File: src/rtl/spi_pkg.sv
// Shared SPI definitions used by the transmitter and its helpers.
//   spi_state_e : frame sequencer states (IDLE, LEAD, SHIFT, TRAIL, GAP)
//   SS_ACTIVE_* : slave-select polarity selectors
//   CPOL* / CPHA*: serial clock polarity / phase selectors
package spi_pkg;

  typedef enum logic [2:0] {
    IDLE  = 3'd0,
    LEAD  = 3'd1,
    SHIFT = 3'd2,
    TRAIL = 3'd3,
    GAP   = 3'd4
  } spi_state_e;

  localparam int SS_ACTIVE_LOW  = 0;
  localparam int SS_ACTIVE_HIGH = 1;
  localparam int CPOL0          = 0;
  localparam int CPOL1          = 1;
  localparam int CPHA0          = 0;
  localparam int CPHA1          = 1;

endpackage

File: src/rtl/spi_transmitter_if.sv
// Bus bundle for spi_transmitter.
//   Parallel side : start, data (to transmitter); ready, complete (from it)
//   Serial side   : ss, sclk, sdo (from transmitter)
//   Debug         : state (current sequencer state)
//
// Handshake: a word is accepted on a rising clock edge where start=1 and
// ready=1; data is sampled on that same edge. start while ready=0 is
// dropped (no queueing). complete pulses for one cycle when a frame ends.
interface spi_transmitter_if
  import spi_pkg::*;
#(
  parameter int bitcount = 16
) ();

  logic                start;
  logic [bitcount-1:0] data;
  logic                ready;
  logic                complete;
  logic                ss;
  logic                sclk;
  logic                sdo;
  spi_state_e          state;

  // master: the side issuing words; slave: the transmitter itself
  modport master (
    output start, data,
    input  ready, complete, ss, sclk, sdo, state
  );

  modport slave (
    input  start, data,
    output ready, complete, ss, sclk, sdo, state
  );

endinterface

File: src/rtl/spi_sclk_generator.sv
// Timing core for the SPI transmitter.
// Ports:
//   clock       : system clock
//   clear       : synchronous clear of both counters
//   enable      : advance the half-period counter
//   period_end  : last system cycle of the current half-period
//   edge_strobe : sclk must toggle on the coming clock edge
//   leading     : the strobed edge is a leading (odd-numbered) edge
//   last_edge   : the strobed edge is the final one of the frame
//   shift_done  : half-period after the final edge has elapsed
//
// The strobe is issued one cycle ahead so that the registered sclk
// toggles exactly at the start of each half-period.
module spi_sclk_generator #(
  parameter int bitcount      = 16,
  parameter int clock_divider = 4
) (
  input  logic clock,
  input  logic clear,
  input  logic enable,
  output logic period_end,
  output logic edge_strobe,
  output logic leading,
  output logic last_edge,
  output logic shift_done
);

  localparam int TW = $clog2(clock_divider) + 1;
  localparam int EW = $clog2(2 * bitcount) + 1;
  localparam logic [TW-1:0] TICK_MAX   = TW'(clock_divider - 1);
  localparam logic [EW-1:0] EDGE_TOTAL = EW'(2 * bitcount);
  localparam logic [EW-1:0] EDGE_LAST  = EW'(2 * bitcount - 1);

  logic [TW-1:0] tick_q;
  logic [EW-1:0] edge_cnt_q;

  // The edge counter saturates at EDGE_TOTAL, which also blocks further
  // strobes while the sequencer runs through TRAIL and GAP.
  always_comb begin
    period_end  = enable && (tick_q == TICK_MAX);
    edge_strobe = period_end && (edge_cnt_q != EDGE_TOTAL);
    leading     = ~edge_cnt_q[0];
    last_edge   = edge_strobe && (edge_cnt_q == EDGE_LAST);
    shift_done  = period_end && (edge_cnt_q == EDGE_TOTAL);
  end

  always_ff @(posedge clock) begin
    if (clear) begin
      tick_q     <= '0;
      edge_cnt_q <= '0;
    end else if (enable) begin
      tick_q <= period_end ? '0 : tick_q + 1'b1;
      if (edge_strobe) begin
        edge_cnt_q <= edge_cnt_q + 1'b1;
      end
    end
  end

endmodule

File: src/rtl/spi_transmitter.sv
// SPI master-side transmitter. Serialises a parallel word onto sdo and
// generates ss and sclk from the system clock.
// Ports:
//   clock : system clock, rising edge
//   reset : synchronous, active-high
//   bus   : spi_transmitter_if slave modport
//           (start/data in, ready/complete/ss/sclk/sdo/state out)
// Frame: IDLE -> LEAD -> SHIFT -> TRAIL -> GAP -> IDLE. LEAD, TRAIL and
// GAP each last clock_divider cycles; SHIFT carries 2*bitcount sclk edges.
// All outputs are registered.
module spi_transmitter
  import spi_pkg::*;
#(
  parameter int bitcount      = 16,
  parameter int ss_polarity   = 0,
  parameter int sclk_polarity = 1,
  parameter int sclk_phase    = 1,
  parameter int msb_first     = 1,
  parameter int clock_divider = 4
) (
  input  logic             clock,
  input  logic             reset,
  spi_transmitter_if.slave bus
);

  localparam logic SS_ON     = (ss_polarity == SS_ACTIVE_HIGH) ? 1'b1 : 1'b0;
  localparam logic SS_OFF    = ~SS_ON;
  localparam logic SCLK_IDLE = (sclk_polarity == CPOL1) ? 1'b1 : 1'b0;
  localparam logic CPHA_ON   = (sclk_phase == CPHA1) ? 1'b1 : 1'b0;

  // sdo is always taken from a fixed end of the shift register; the
  // register shifts toward that end.
  function automatic logic out_bit(input logic [bitcount-1:0] w);
    return (msb_first != 0) ? w[bitcount-1] : w[0];
  endfunction

  function automatic logic [bitcount-1:0] shifted(input logic [bitcount-1:0] w);
    return (msb_first != 0) ? {w[bitcount-2:0], 1'b0} : {1'b0, w[bitcount-1:1]};
  endfunction

  spi_state_e          state_q, state_d;
  logic [bitcount-1:0] sreg_q, sreg_d;
  logic                ss_q, ss_d;
  logic                sclk_q, sclk_d;
  logic                sdo_q, sdo_d;
  logic                ready_q, ready_d;
  logic                complete_q, complete_d;

  logic period_end, edge_strobe, leading, last_edge, shift_done;

  spi_sclk_generator #(
    .bitcount      (bitcount),
    .clock_divider (clock_divider)
  ) u_sclk_gen (
    .clock       (clock),
    .clear       (reset || (state_q == IDLE)),
    .enable      (state_q != IDLE),
    .period_end  (period_end),
    .edge_strobe (edge_strobe),
    .leading     (leading),
    .last_edge   (last_edge),
    .shift_done  (shift_done)
  );

  always_comb begin
    state_d    = state_q;
    sreg_d     = sreg_q;
    ss_d       = ss_q;
    sclk_d     = sclk_q;
    sdo_d      = sdo_q;
    ready_d    = ready_q;
    complete_d = 1'b0;

    // Strobes only occur in LEAD (first edge) and SHIFT. With CPHA=1 bits
    // launch on leading edges; with CPHA=0 bit 0 launches at ss assertion
    // and the rest on trailing edges, and the final edge leaves sdo alone.
    if (edge_strobe) begin
      sclk_d = ~sclk_q;
      if ((CPHA_ON && leading) || (!CPHA_ON && !leading && !last_edge)) begin
        sdo_d  = out_bit(sreg_q);
        sreg_d = shifted(sreg_q);
      end
    end

    case (state_q)
      IDLE: begin
        ready_d = 1'b1;
        if (bus.start) begin
          state_d = LEAD;
          ready_d = 1'b0;
          ss_d    = SS_ON;
          sreg_d  = bus.data;
          if (!CPHA_ON) begin
            sdo_d  = out_bit(bus.data);
            sreg_d = shifted(bus.data);
          end
        end
      end
      LEAD: begin
        if (period_end) state_d = SHIFT;
      end
      SHIFT: begin
        if (shift_done) state_d = TRAIL;
      end
      TRAIL: begin
        if (period_end) begin
          state_d    = GAP;
          ss_d       = SS_OFF;
          sdo_d      = 1'b0;
          complete_d = 1'b1;
        end
      end
      GAP: begin
        if (period_end) begin
          state_d = IDLE;
          ready_d = 1'b1;
        end
      end
      default: state_d = IDLE;
    endcase
  end

  always_ff @(posedge clock) begin
    if (reset) begin
      state_q    <= IDLE;
      sreg_q     <= '0;
      ss_q       <= SS_OFF;
      sclk_q     <= SCLK_IDLE;
      sdo_q      <= 1'b0;
      ready_q    <= 1'b1;
      complete_q <= 1'b0;
    end else begin
      state_q    <= state_d;
      sreg_q     <= sreg_d;
      ss_q       <= ss_d;
      sclk_q     <= sclk_d;
      sdo_q      <= sdo_d;
      ready_q    <= ready_d;
      complete_q <= complete_d;
    end
  end

  assign bus.ready    = ready_q;
  assign bus.complete = complete_q;
  assign bus.ss       = ss_q;
  assign bus.sclk     = sclk_q;
  assign bus.sdo      = sdo_q;
  assign bus.state    = state_q;

endmodule
File: src/flat_wrapper.sv
// flat-port wrapper written by rule: the top's interface ports become plain ports
module spi_transmitter_flat import spi_pkg::*;
#(
  parameter int bitcount      = 16,
  parameter int ss_polarity   = 0,
  parameter int sclk_polarity = 1,
  parameter int sclk_phase    = 1,
  parameter int msb_first     = 1,
  parameter int clock_divider = 4
)
  (clock, reset, bus_start, bus_data, bus_ready, bus_complete, bus_ss, bus_sclk, bus_sdo, bus_state);
  spi_transmitter_if #(.bitcount(bitcount)) bus_i ();
  input  logic clock;
  input  logic reset;
  input wire logic [$bits(bus_i.start)-1:0] bus_start;
  input wire logic [$bits(bus_i.data)-1:0] bus_data;
  output wire logic [$bits(bus_i.ready)-1:0] bus_ready;
  output wire logic [$bits(bus_i.complete)-1:0] bus_complete;
  output wire logic [$bits(bus_i.ss)-1:0] bus_ss;
  output wire logic [$bits(bus_i.sclk)-1:0] bus_sclk;
  output wire logic [$bits(bus_i.sdo)-1:0] bus_sdo;
  output wire logic [$bits(bus_i.state)-1:0] bus_state;
  assign bus_i.start = bus_start;
  assign bus_i.data = bus_data;
  assign bus_ready = bus_i.ready;
  assign bus_complete = bus_i.complete;
  assign bus_ss = bus_i.ss;
  assign bus_sclk = bus_i.sclk;
  assign bus_sdo = bus_i.sdo;
  assign bus_state = bus_i.state;
  spi_transmitter #(.bitcount(bitcount), .ss_polarity(ss_polarity), .sclk_polarity(sclk_polarity), .sclk_phase(sclk_phase), .msb_first(msb_first), .clock_divider(clock_divider)) u_core (.clock(clock), .reset(reset), .bus(bus_i));
endmodule
File: config.mk
export PLATFORM = ihp-sg13g2
export DESIGN_NAME = spi_transmitter_flat
export DESIGN_NICKNAME = d
export VERILOG_FILES = /design/src/rtl/spi_pkg.sv /design/src/rtl/spi_transmitter_if.sv /design/src/rtl/spi_sclk_generator.sv /design/src/rtl/spi_transmitter.sv /design/src/flat_wrapper.sv
export SDC_FILE = /design/constraint.sdc
export NUM_CORES = 1
export LEC_CHECK = 0
export BUFFER_PORTS_ARGS = -buffer_cell sg13g2_buf_2
export CORE_ASPECT_RATIO = 1.2
export CORE_MARGIN = 24
export CORE_UTILIZATION = 30
export CTS_CLUSTER_DIAMETER = 80
export CTS_CLUSTER_SIZE = 5
export DETAILED_ROUTE_END_ITERATION = 8
export PLACE_DENSITY_LB_ADDON = 0.15
export SETUP_SLACK_MARGIN = 0.1
export SYNTH_ARGS = -nofsm -noshare
export SYNTH_HDL_FRONTEND = slang
export SYNTH_HIERARCHICAL = 1
export SYNTH_SLANG_ARGS = --single-unit
File: constraint.sdc
create_clock -name clock -period 1.93 [get_ports clock]
set_clock_uncertainty 0.05 [all_clocks]
set_input_delay 0.386 -clock clock [delete_from_list [all_inputs] [get_ports clock]]
set_output_delay 0.386 -clock clock [all_outputs]
set_load 0.03 [all_outputs]
==> results of run 1 <==
[worst reg2reg max path, stage by stage, from the launching register on]
cell	delay (ns)
dfrbpq_1	0.25
nor3_2	0.09
inv_1	0.09
nand3_1	0.10
nor2_1	0.08
and2_1	0.14
and2_1	0.17
buf_1	0.17
a21oi_1	0.10
a21oi_1	0.08
[through the flow]
stage / setup WS, ns / instances / hold WS [ns] / util
2_1_floorplan: 0.3174 / 202 / 0.2187 / -
3_3_place_gp: 0.5298 / 232 / 0.2295 / 0.3547
3_5_place_dp: 0.4904 / 232 / 0.2340 / 0.3547
4_1_cts: 0.4684 / 248 / 0.2449 / 0.3723
5_1_grt: 0.3297 / 248 / 0.2600 / 0.3723
6_report: 0.4788 / 248 / 0.2464 / 0.3723
[layout by cell type, fill, tap and decap left out, types with 4 or more instances in the layout]
cell type / n
o21ai_1: 17
buf_4: 9
a21oi_1: 32
buf_1: 13
nand2_1: 21
tiehi: 33
nor4_1: 4
and2_1: 5
dfrbpq_1: 33
nor3_1: 4
nor2_1: 12
inv_1: 11
xnor2_1: 7
buf_2: 26
[area by class of cell]
cell class	instances	area, µm²
Clock inverter	7	38.10
Multi-Input combinational cell	123	1179
Timing Repair Buffer	39	330.2
Sequential cell	33	1617
Inverter	4	21.77
Clock buffer	9	130.6
Tie cell	33	239.5
Fill cell	646	5995
[flip-flops by register name, indices dropped and copies added (netlist names)]
signal and cells:
u_core/bus.complete 1, u_core/bus.ready 1, u_core/bus.sclk 1, u_core/bus.sdo 1
u_core/bus.ss 1, u_core/bus.state 3, u_core/sreg_q 16, u_core/u_sclk_gen/edge_cnt_q 6
u_core/u_sclk_gen/tick_q 3
[power by group through the flow]
| stage | Sequential (W) | Clock [W] | Combinational (W) |
|---|---|---|---|
| after floorplan | 0.000974 | 0 | 0.0000538 |
| after global placement | 0.000974 | 0 | 0.0000801 |
| after detailed placement | 0.000974 | 0 | 0.0000790 |
| after CTS | 0.000963 | 0.000377 | 0.0000796 |
| after global routing | 0.000965 | 0.000412 | 0.0000916 |
| final | 0.000963 | 0.000359 | 0.0000790 |
[worst max-delay path by stage]
stage	end	startpoint	slack, ns
after floorplan	u_core/sreg_q[10]	u_core/bus.state[1]	0.32
after global placement	u_core/sreg_q[14]	u_core/bus.state[1]	0.53
after detailed placement	u_core/sreg_q[14]	u_core/bus.state[1]	0.49
after CTS	u_core/sreg_q[14]	u_core/bus.state[1]	0.47
after global routing	u_core/sreg_q[14]	u_core/bus.state[1]	0.33
final	u_core/sreg_q[14]	u_core/bus.state[1]	0.48
[routing by layer]
metal | vias to the layer above | wire [µm] | global-route usage
Metal5 | - | 0 | 0
Metal1 | 725 | - | -
Metal2 | 555 | 3006 | 0.09728
Metal4 | 0 | 73 | 0
Metal3 | 9 | 2262 | 0.05647
==> results.py, run 1 <==
metrics = {
    "outcome": {
        "run_status": "completed",
    },
    "route": {
        "via_count": 1289,
        "vias_per_cell": 5.198,
        "drtIter0Drc": 78,
        "ant_nets": 0,
        "post-route-drc-count": 0,
        "wl_per_cell_um": 21.54,
        "drt_pass1_iterations": 4,
        "drt_wl_total_um": 5341,
    },
    "timing": {
        "period_minus_slack_ns": 1.451,
        "tns_ns": 0,
        "maxSlewViolCount": 0,
        "fmax_mhz": 689.1,
        "tightest_slew_ns": 0.1725,
        "relSlewSlack": 0.9312,
        "setup_violations": 0,
        "drv_fanout": 0,
        "rsz0062_at_grt": "false",
        "hold_viol": 0,
        "fin_crit_sh": 0.7519,
    },
    "grt": {
        "antenna_found_initial": 0,
        "overflow": 0,
        "grt_pass1_wl_um": 8575,
        "grt_pass1_vias": 1334,
        "grt_max_degree": 9,
        "grt_usage": 0.03710,
    },
    "setup_path": {
        "critical_path_required_ns": 1.98,
        "start_kind": "flip-flop",
        "worstSetupEndpointType": "flip-flop",
        "critical_path.slowest_cell": "dfrbpq_1",
        "critPathMaxFanout": 6,
        "reg2reg_to": "u_core/sreg_q[14]",
        "critical_path_class": "reg -> reg",
        "critPathBufInv": 2,
        "r2r-start": "u_core/bus.state[1]",
        "worstPathArrival_ns": 1.50,
        "critical_path.cell_chain": "nor3_2, inv_1, nand3_1, nor2_1, and2_1, and2_1, buf_1, a21oi_1, a21oi_1",
        "reg2reg_depth": 9,
        "cp_top_family": "simple AND/OR/NAND/NOR gates",
        "rrSetupSlack_ns": 0.48,
        "cp_slowest_stage_delay_ns": 0.25,
        "cp.depth": 9,
    },
    "clock_tree": {
        "cts_hold_buf": 0,
        "htreeDepth": 3,
        "clk_latency_ns": 0.23,
        "cts_sinks": 33,
        "cts_resized": 0,
        "cts.repair_timing.setup_buffer_count": 0,
        "max-clock-path-buffers": 2,
        "root_buffer": "buf_4",
        "path_clk_slew_ns": 0.04,
        "cts_tree": "built",
        "cts-buffers-inserted": 9,
    },
    "power_and_ir_drop": {
        "powerDensity_nw_per_um2": 394.0,
        "vdd_drop_max_mv": 6.475,
        "swShare": 0.1689,
        "combPwrFrac": 0.056,
        "p_sw_w": 0.0002367,
        "p_clk_frac": 0.256,
        "seqPwrFrac": 0.687,
        "p_total_w": 0.001401,
        "power_leakage_nw": 379.3,
        "intPower_w": 0.001164,
    },
    "floorplanning": {
        "tap_cells": 0,
        "ios": 27,
        "fp.dieH_um": 156.6,
        "die_w_um": 138.5,
        "die_area_um2": 21700,
        "start_util": 0.3089,
        "coreArea_um2": 9551,
        "rows": 28,
    },
    "place": {
        "place_area_um2": 3387,
        "dpl.hpwl_um": 4184,
        "numPortBuffers": 26,
        "gp_congestion": 0.4851,
    },
    "synthesis": {
        "netlist_area_um2": 2950,
        "ys_warn_count": 5,
        "avgSynthCellArea_um2": 17.25,
        "syn-instance-count": 171,
    },
    "run": {
        "cap_violations": 0,
    },
    "worst_hold_path": {
        "holdPathStages": 2,
        "hp-class": "reg -> reg",
        "worstHoldEndpoint": "u_core/sreg_q[9]",
        "worstHoldStart": "u_core/sreg_q[9]",
    },
    "layout": {
        "syn2layout_area_growth_pct": 20.54,
        "final_nets": 262,
        "postLayoutCellArea_um2": 3556,
        "insertedDiodeCount": 0,
        "drive_above_1_share": 0.1653,
    },
}
Note: power is estimated with default switching activity, not from simulation.
==> inputs of run 2 (changes only) <==
- clock period: 1.93 -> 1.4 ns (I/O delays scaled with it)
==> results.py, run 2 (synthesis results as in run 1) <==
metrics = {
    "outcome": {
        "run_status": "completed",
    },
    "grt": {
        "overflow": 0,
        "grt_usage": 0.03645,
        "grt_max_degree": 9,
        "grt_pass1_wl_um": 8395,
        "antenna_found_initial": 0,
        "grt_pass1_vias": 1397,
    },
    "timing": {
        "drv_fanout": 0,
        "fmax_mhz": 806.6,
        "hold_viol": 0,
        "hold_slack_ns": 0.1572,
        "relSlewSlack": 0.9181,
        "tns_ns": 0,
        "maxSlewViolCount": 0,
        "tightest_slew_ns": 0.2053,
        "period_minus_slack_ns": 1.240,
        "final.setup.worst_slack_ns": 0.1603,
        "fin_crit_sh": 0.8855,
        "setup_violations": 0,
        "rsz0062_at_grt": "true",
    },
    "floorplanning": {
        "coreArea_um2": 9551,
        "fp.dieH_um": 156.6,
        "start_util": 0.3089,
        "ios": 27,
        "rows": 28,
        "die_w_um": 138.5,
        "die_area_um2": 21700,
        "tap_cells": 0,
    },
    "layout": {
        "insertedDiodeCount": 0,
        "largest_reg_flops": 16,
        "stdcell_count": 260,
        "drive_above_1_share": 0.2115,
        "largest_register": "u_core/sreg_q",
        "syn2layout_area_growth_pct": 25.46,
        "final_common_cell": "tiehi",
        "n_fill_cell": 664,
        "postLayoutCellArea_um2": 3701,
        "final_nets": 274,
        "reg_top3": "u_core/sreg_q (16), u_core/u_sclk_gen/edge_cnt_q (6)",
        "final_cell_mix": "tiehi, a21oi_1, dfrbpq_1, buf_2",
    },
    "route": {
        "vias_per_cell": 5.127,
        "wl_per_cell_um": 21.24,
        "via_count": 1333,
        "drt_wl_total_um": 5523,
        "ant_nets": 0,
        "drt_pass1_iterations": 4,
        "post-route-drc-count": 0,
        "drtIter0Drc": 26,
    },
    "place": {
        "dp_slack_ns": 0.06619,
        "dp.cells": 233,
        "dpl.hpwl_um": 4066,
        "place_area_um2": 3415,
        "gp_congestion": 0.4773,
        "numPortBuffers": 26,
    },
    "setup_path": {
        "critical_path_class": "reg -> reg",
        "critical_path_required_ns": 1.46,
        "start_kind": "flip-flop",
        "rrSetupSlack_ns": 0.16,
        "worstSetupEndpointType": "flip-flop",
        "worstPathArrival_ns": 1.30,
        "cp_slowest_stage_delay_ns": 0.22,
        "cp_top_family": "simple AND/OR/NAND/NOR gates",
        "cpMostUsedCell": "and2_2",
        "critical_path.slowest_cell": "dfrbpq_2",
        "critical_path.cell_chain": "nor3_2, inv_2, nand3_1, nor2_2, and2_2, and2_2, buf_4, nand2b_1, o21ai_1, a21oi_1",
        "critPathBufInv": 2,
        "critPathMaxFanout": 7,
    },
    "clock_tree": {
        "htreeDepth": 3,
        "root_buffer": "buf_4",
        "cts_sinks": 33,
        "cts_tree": "built",
        "clk_latency_ns": 0.23,
        "cts_hold_buf": 0,
        "cts-buffers-inserted": 9,
        "max-clock-path-buffers": 2,
        "path_clk_slew_ns": 0.04,
    },
    "run": {
        "cap_violations": 0,
    },
    "worst_hold_path": {
        "hp-class": "in -> reg",
    },
    "power_and_ir_drop": {
        "vdd_drop_max_mv": 5.339,
        "powerDensity_nw_per_um2": 523.9,
        "power_leakage_nw": 369.9,
    },
}
## run 2: cell type report
| class | instances | area, µm² | share of cell area |
|---|---|---|---|
| clock buffers | 9 | 130.6 | 0.03529 |
| clock inverters | 7 | 38.10 | 0.01029 |
| inverters | 4 | 23.59 | 0.006373 |
| multi-input cells | 123 | 1196 | 0.3230 |
| flip-flops and latches | 33 | 1622 | 0.4382 |
| tie cells | 33 | 239.5 | 0.06471 |
| repair buffers | 51 | 451.8 | 0.1221 |
## run 2: metrics by stage
| stage | utilization | total power, W |
|---|---|---|
| 2_1_floorplan | - | 0.001419 |
| 3_3_place_gp | 0.3575 | 0.001454 |
| 3_5_place_dp | 0.3575 | 0.001454 |
| 4_1_cts | 0.3758 | 0.001960 |
| 5_1_grt | 0.3875 | 0.002033 |
| 6_report | 0.3875 | 0.001939 |
## run 2: what timing repair did
action / in CTS / in global routing
resized for setup: 1 / 8
setup endpoints to repair: 13 / 18
hold endpoints to repair: 0 / 0
setup buffers: 0 / 11
pin swaps: 0 / 6
## run 2: worst paths after layout
kind                 endpoint           startpoint  cells past startpoint
max          u_core/sreg_q[2]  u_core/bus.state[1]                     10
min          u_core/sreg_q[0]                reset                      2
max reg2reg  u_core/sreg_q[2]  u_core/bus.state[1]                     10
min reg2reg  u_core/sreg_q[5]     u_core/sreg_q[5]                      2
## run 2: layer usage
metal,routed length (µm),up-vias,share of wire,track usage
Metal4,36,0,0.0065,0
Metal1,-,750,-,-
Metal2,3101,570,0.56,0.09293
Metal3,2384,13,0.43,0.05744
Metal5,0,-,0,0
## run 2: power by group
| part | internal [W] | switching [W] | total (W) |
|---|---|---|---|
| combinational | 0.0000438 | 0.0000694 | 0.000113 |
| sequential | 0.00131 | 0.0000140 | 0.00133 |
| clock | 0.000250 | 0.000248 | 0.000498 |
==> inputs of run 3 (changes only) <==
- RECOVER_POWER: not set -> 50
- SLEW_MARGIN: not set -> 5
==> results.py, run 3 (synthesis results as in run 1) <==
metrics = {
    "floorplanning": {
        "fp.dieH_um": 156.6,
        "die_area_um2": 21700,
        "start_util": 0.3089,
        "tap_cells": 0,
        "ios": 27,
        "rows": 28,
        "die_w_um": 138.5,
        "coreArea_um2": 9551,
    },
    "layout": {
        "largest_register": "u_core/sreg_q",
        "final_cell_mix": "tiehi, a21oi_1, dfrbpq_1, buf_1",
        "n_fill_cell": 659,
        "largest_reg_flops": 16,
        "final_common_cell": "tiehi",
        "reg_top3": "u_core/sreg_q (16), u_core/u_sclk_gen/edge_cnt_q (6)",
        "final_nets": 274,
        "syn2layout_area_growth_pct": 24.85,
        "drive_above_1_share": 0.1769,
        "multi_input_area_um2": 1192,
        "insertedDiodeCount": 0,
        "regArea_um2": 1622,
    },
    "grt": {
        "antenna_found_initial": 0,
        "overflow": 0,
        "grt_pass1_wl_um": 8395,
        "grt_usage": 0.03645,
        "grt_pass1_vias": 1397,
        "grt_max_degree": 9,
    },
    "route": {
        "dr_wl_metal4_um": 36,
        "drtIter0Drc": 28,
        "post-route-drc-count": 0,
        "drt_wl_total_um": 5526,
        "wl_per_cell_um": 21.25,
        "drt-metal2-wl_um": 3098,
        "vias_per_cell": 5.104,
        "via_count": 1327,
        "ant_nets": 0,
        "route.metal3.wl_um": 2391,
        "drt_pass1_iterations": 4,
    },
    "setup_path": {
        "critical_path_required_ns": 1.46,
        "reg2reg_to": "u_core/sreg_q[2]",
        "r2r-start": "u_core/bus.state[1]",
        "critPathMaxFanout": 7,
        "worstSetupEndpointType": "flip-flop",
        "cpMostUsedCell": "and2_2",
        "worstPathArrival_ns": 1.33,
        "start_kind": "flip-flop",
        "critical_path_class": "reg -> reg",
        "cp_slowest_stage_delay_ns": 0.22,
        "critical_path.cell_chain": "nor3_2, inv_2, nand3_1, nor2_1, and2_2, and2_2, buf_4, nand2b_1, o21ai_1, a21oi_1",
        "reg2reg_depth": 10,
        "rrSetupSlack_ns": 0.14,
        "critical_path.slowest_cell": "dfrbpq_2",
    },
    "place": {
        "dpl.hpwl_um": 4066,
        "numPortBuffers": 26,
        "gp_congestion": 0.4773,
    },
    "clock_tree": {
        "max-clock-path-buffers": 2,
        "cts-buffers-inserted": 9,
        "root_buffer": "buf_4",
        "cts_sinks": 33,
        "htreeDepth": 3,
        "clk_latency_ns": 0.23,
        "cts_tree": "built",
        "path_clk_slew_ns": 0.04,
    },
    "power_and_ir_drop": {
        "swShare": 0.1711,
        "intPower_w": 0.001606,
        "seqPwrFrac": 0.685,
        "p_clk_frac": 0.257,
        "vdd_drop_max_mv": 5.350,
        "powerDensity_nw_per_um2": 526.3,
        "p_sw_w": 0.0003316,
        "combPwrFrac": 0.058,
        "power_leakage_nw": 371.5,
    },
    "worst_hold_path": {
        "holdPathStages": 2,
        "worstHoldStart": "reset",
        "worstHoldEndpoint": "u_core/sreg_q[0]",
        "hp-class": "in -> reg",
    },
    "timing": {
        "relSlewSlack": 0.9170,
        "hold_slack_ns": 0.1567,
        "fmax_mhz": 791.6,
        "maxSlewViolCount": 0,
        "tightest_slew_ns": 0.2080,
        "setup_violations": 0,
        "period_minus_slack_ns": 1.263,
        "drv_fanout": 0,
        "rsz0062_at_grt": "true",
        "fin_crit_sh": 0.9023,
        "tns_ns": 0,
        "hold_viol": 0,
    },
    "run": {
        "cap_violations": 0,
    },
    "outcome": {
        "run_status": "completed",
    },
}
## run 3: layout make-up
type                       instances  share of cell area
sequential                        33              0.4404
multi-input combinational        123              0.3236
timing repair buffer              51              0.1187
tie                               33             0.06502
clock buffer                       9             0.03547
clock inverter                     7             0.01034
inverter                           4            0.006404
## run 3: critical path: cells and delay by family, from the launching register on
| family | cells | cell delay [ns] |
|---|---|---|
| DFF | 1 | 0.22 |
| and+or+nand+nor | 6 | 0.59 |
| AOI/OAI and AO/OA | 2 | 0.14 |
| buffers and inverters | 2 | 0.16 |
## run 3: stage by stage
step | utilization | total power, W | setup WS, ns | instances | area, µm²
floorplan | - | 0.001419 | 0.005208 | 202 | 3244
global placement | 0.3575 | 0.001454 | 0.09464 | 233 | 3415
detailed placement | 0.3575 | 0.001454 | 0.06619 | 233 | 3415
CTS | 0.3758 | 0.001960 | 0.05806 | 249 | 3589
global route | 0.3856 | 0.002032 | 0.03898 | 260 | 3683
finish | 0.3856 | 0.001938 | 0.1367 | 260 | 3683
## run 3: worst max-delay path by stage
stage                     slack [ns]                 to                start  cells past startpoint
final                           0.14   u_core/sreg_q[2]  u_core/bus.state[1]                     10
after global routing            0.04   u_core/sreg_q[2]  u_core/bus.state[1]                     10
after CTS                       0.06   u_core/sreg_q[4]  u_core/bus.state[2]                      9
after detailed placement        0.07   u_core/sreg_q[2]  u_core/bus.state[2]                     10
after global placement          0.09   u_core/sreg_q[2]  u_core/bus.state[1]                     10
after floorplan                0.005  u_core/sreg_q[10]  u_core/bus.state[2]                     10
## run 3: power by group through the flow
| stage | Sequential (W) | Combinational [W] | Clock [W] |
|---|---|---|---|
| floorplan | 0.00134 | 0.0000746 | 0 |
| global placement | 0.00134 | 0.000111 | 0 |
| detailed placement | 0.00134 | 0.000111 | 0 |
| CTS | 0.00133 | 0.000111 | 0.000522 |
| global route | 0.00133 | 0.000131 | 0.000572 |
| finish | 0.00133 | 0.000112 | 0.000499 |
## run 3: what timing repair did
| action | 4_1_cts | 5_1_grt |
|---|---|---|
| gates resized for setup | 1 | 8 |
| hold buffers | 0 | 0 |
| endpoints found under the setup margin | 13 | 18 |
| pin swaps | 0 | 6 |
| setup buffers | 0 | 11 |
## run 3: routing by layer
layer | GRT usage | share of wire
Metal2 | 0.09293 | 0.56
Metal3 | 0.05744 | 0.43
Metal4 | 0 | 0.0065
Metal5 | 0 | 0
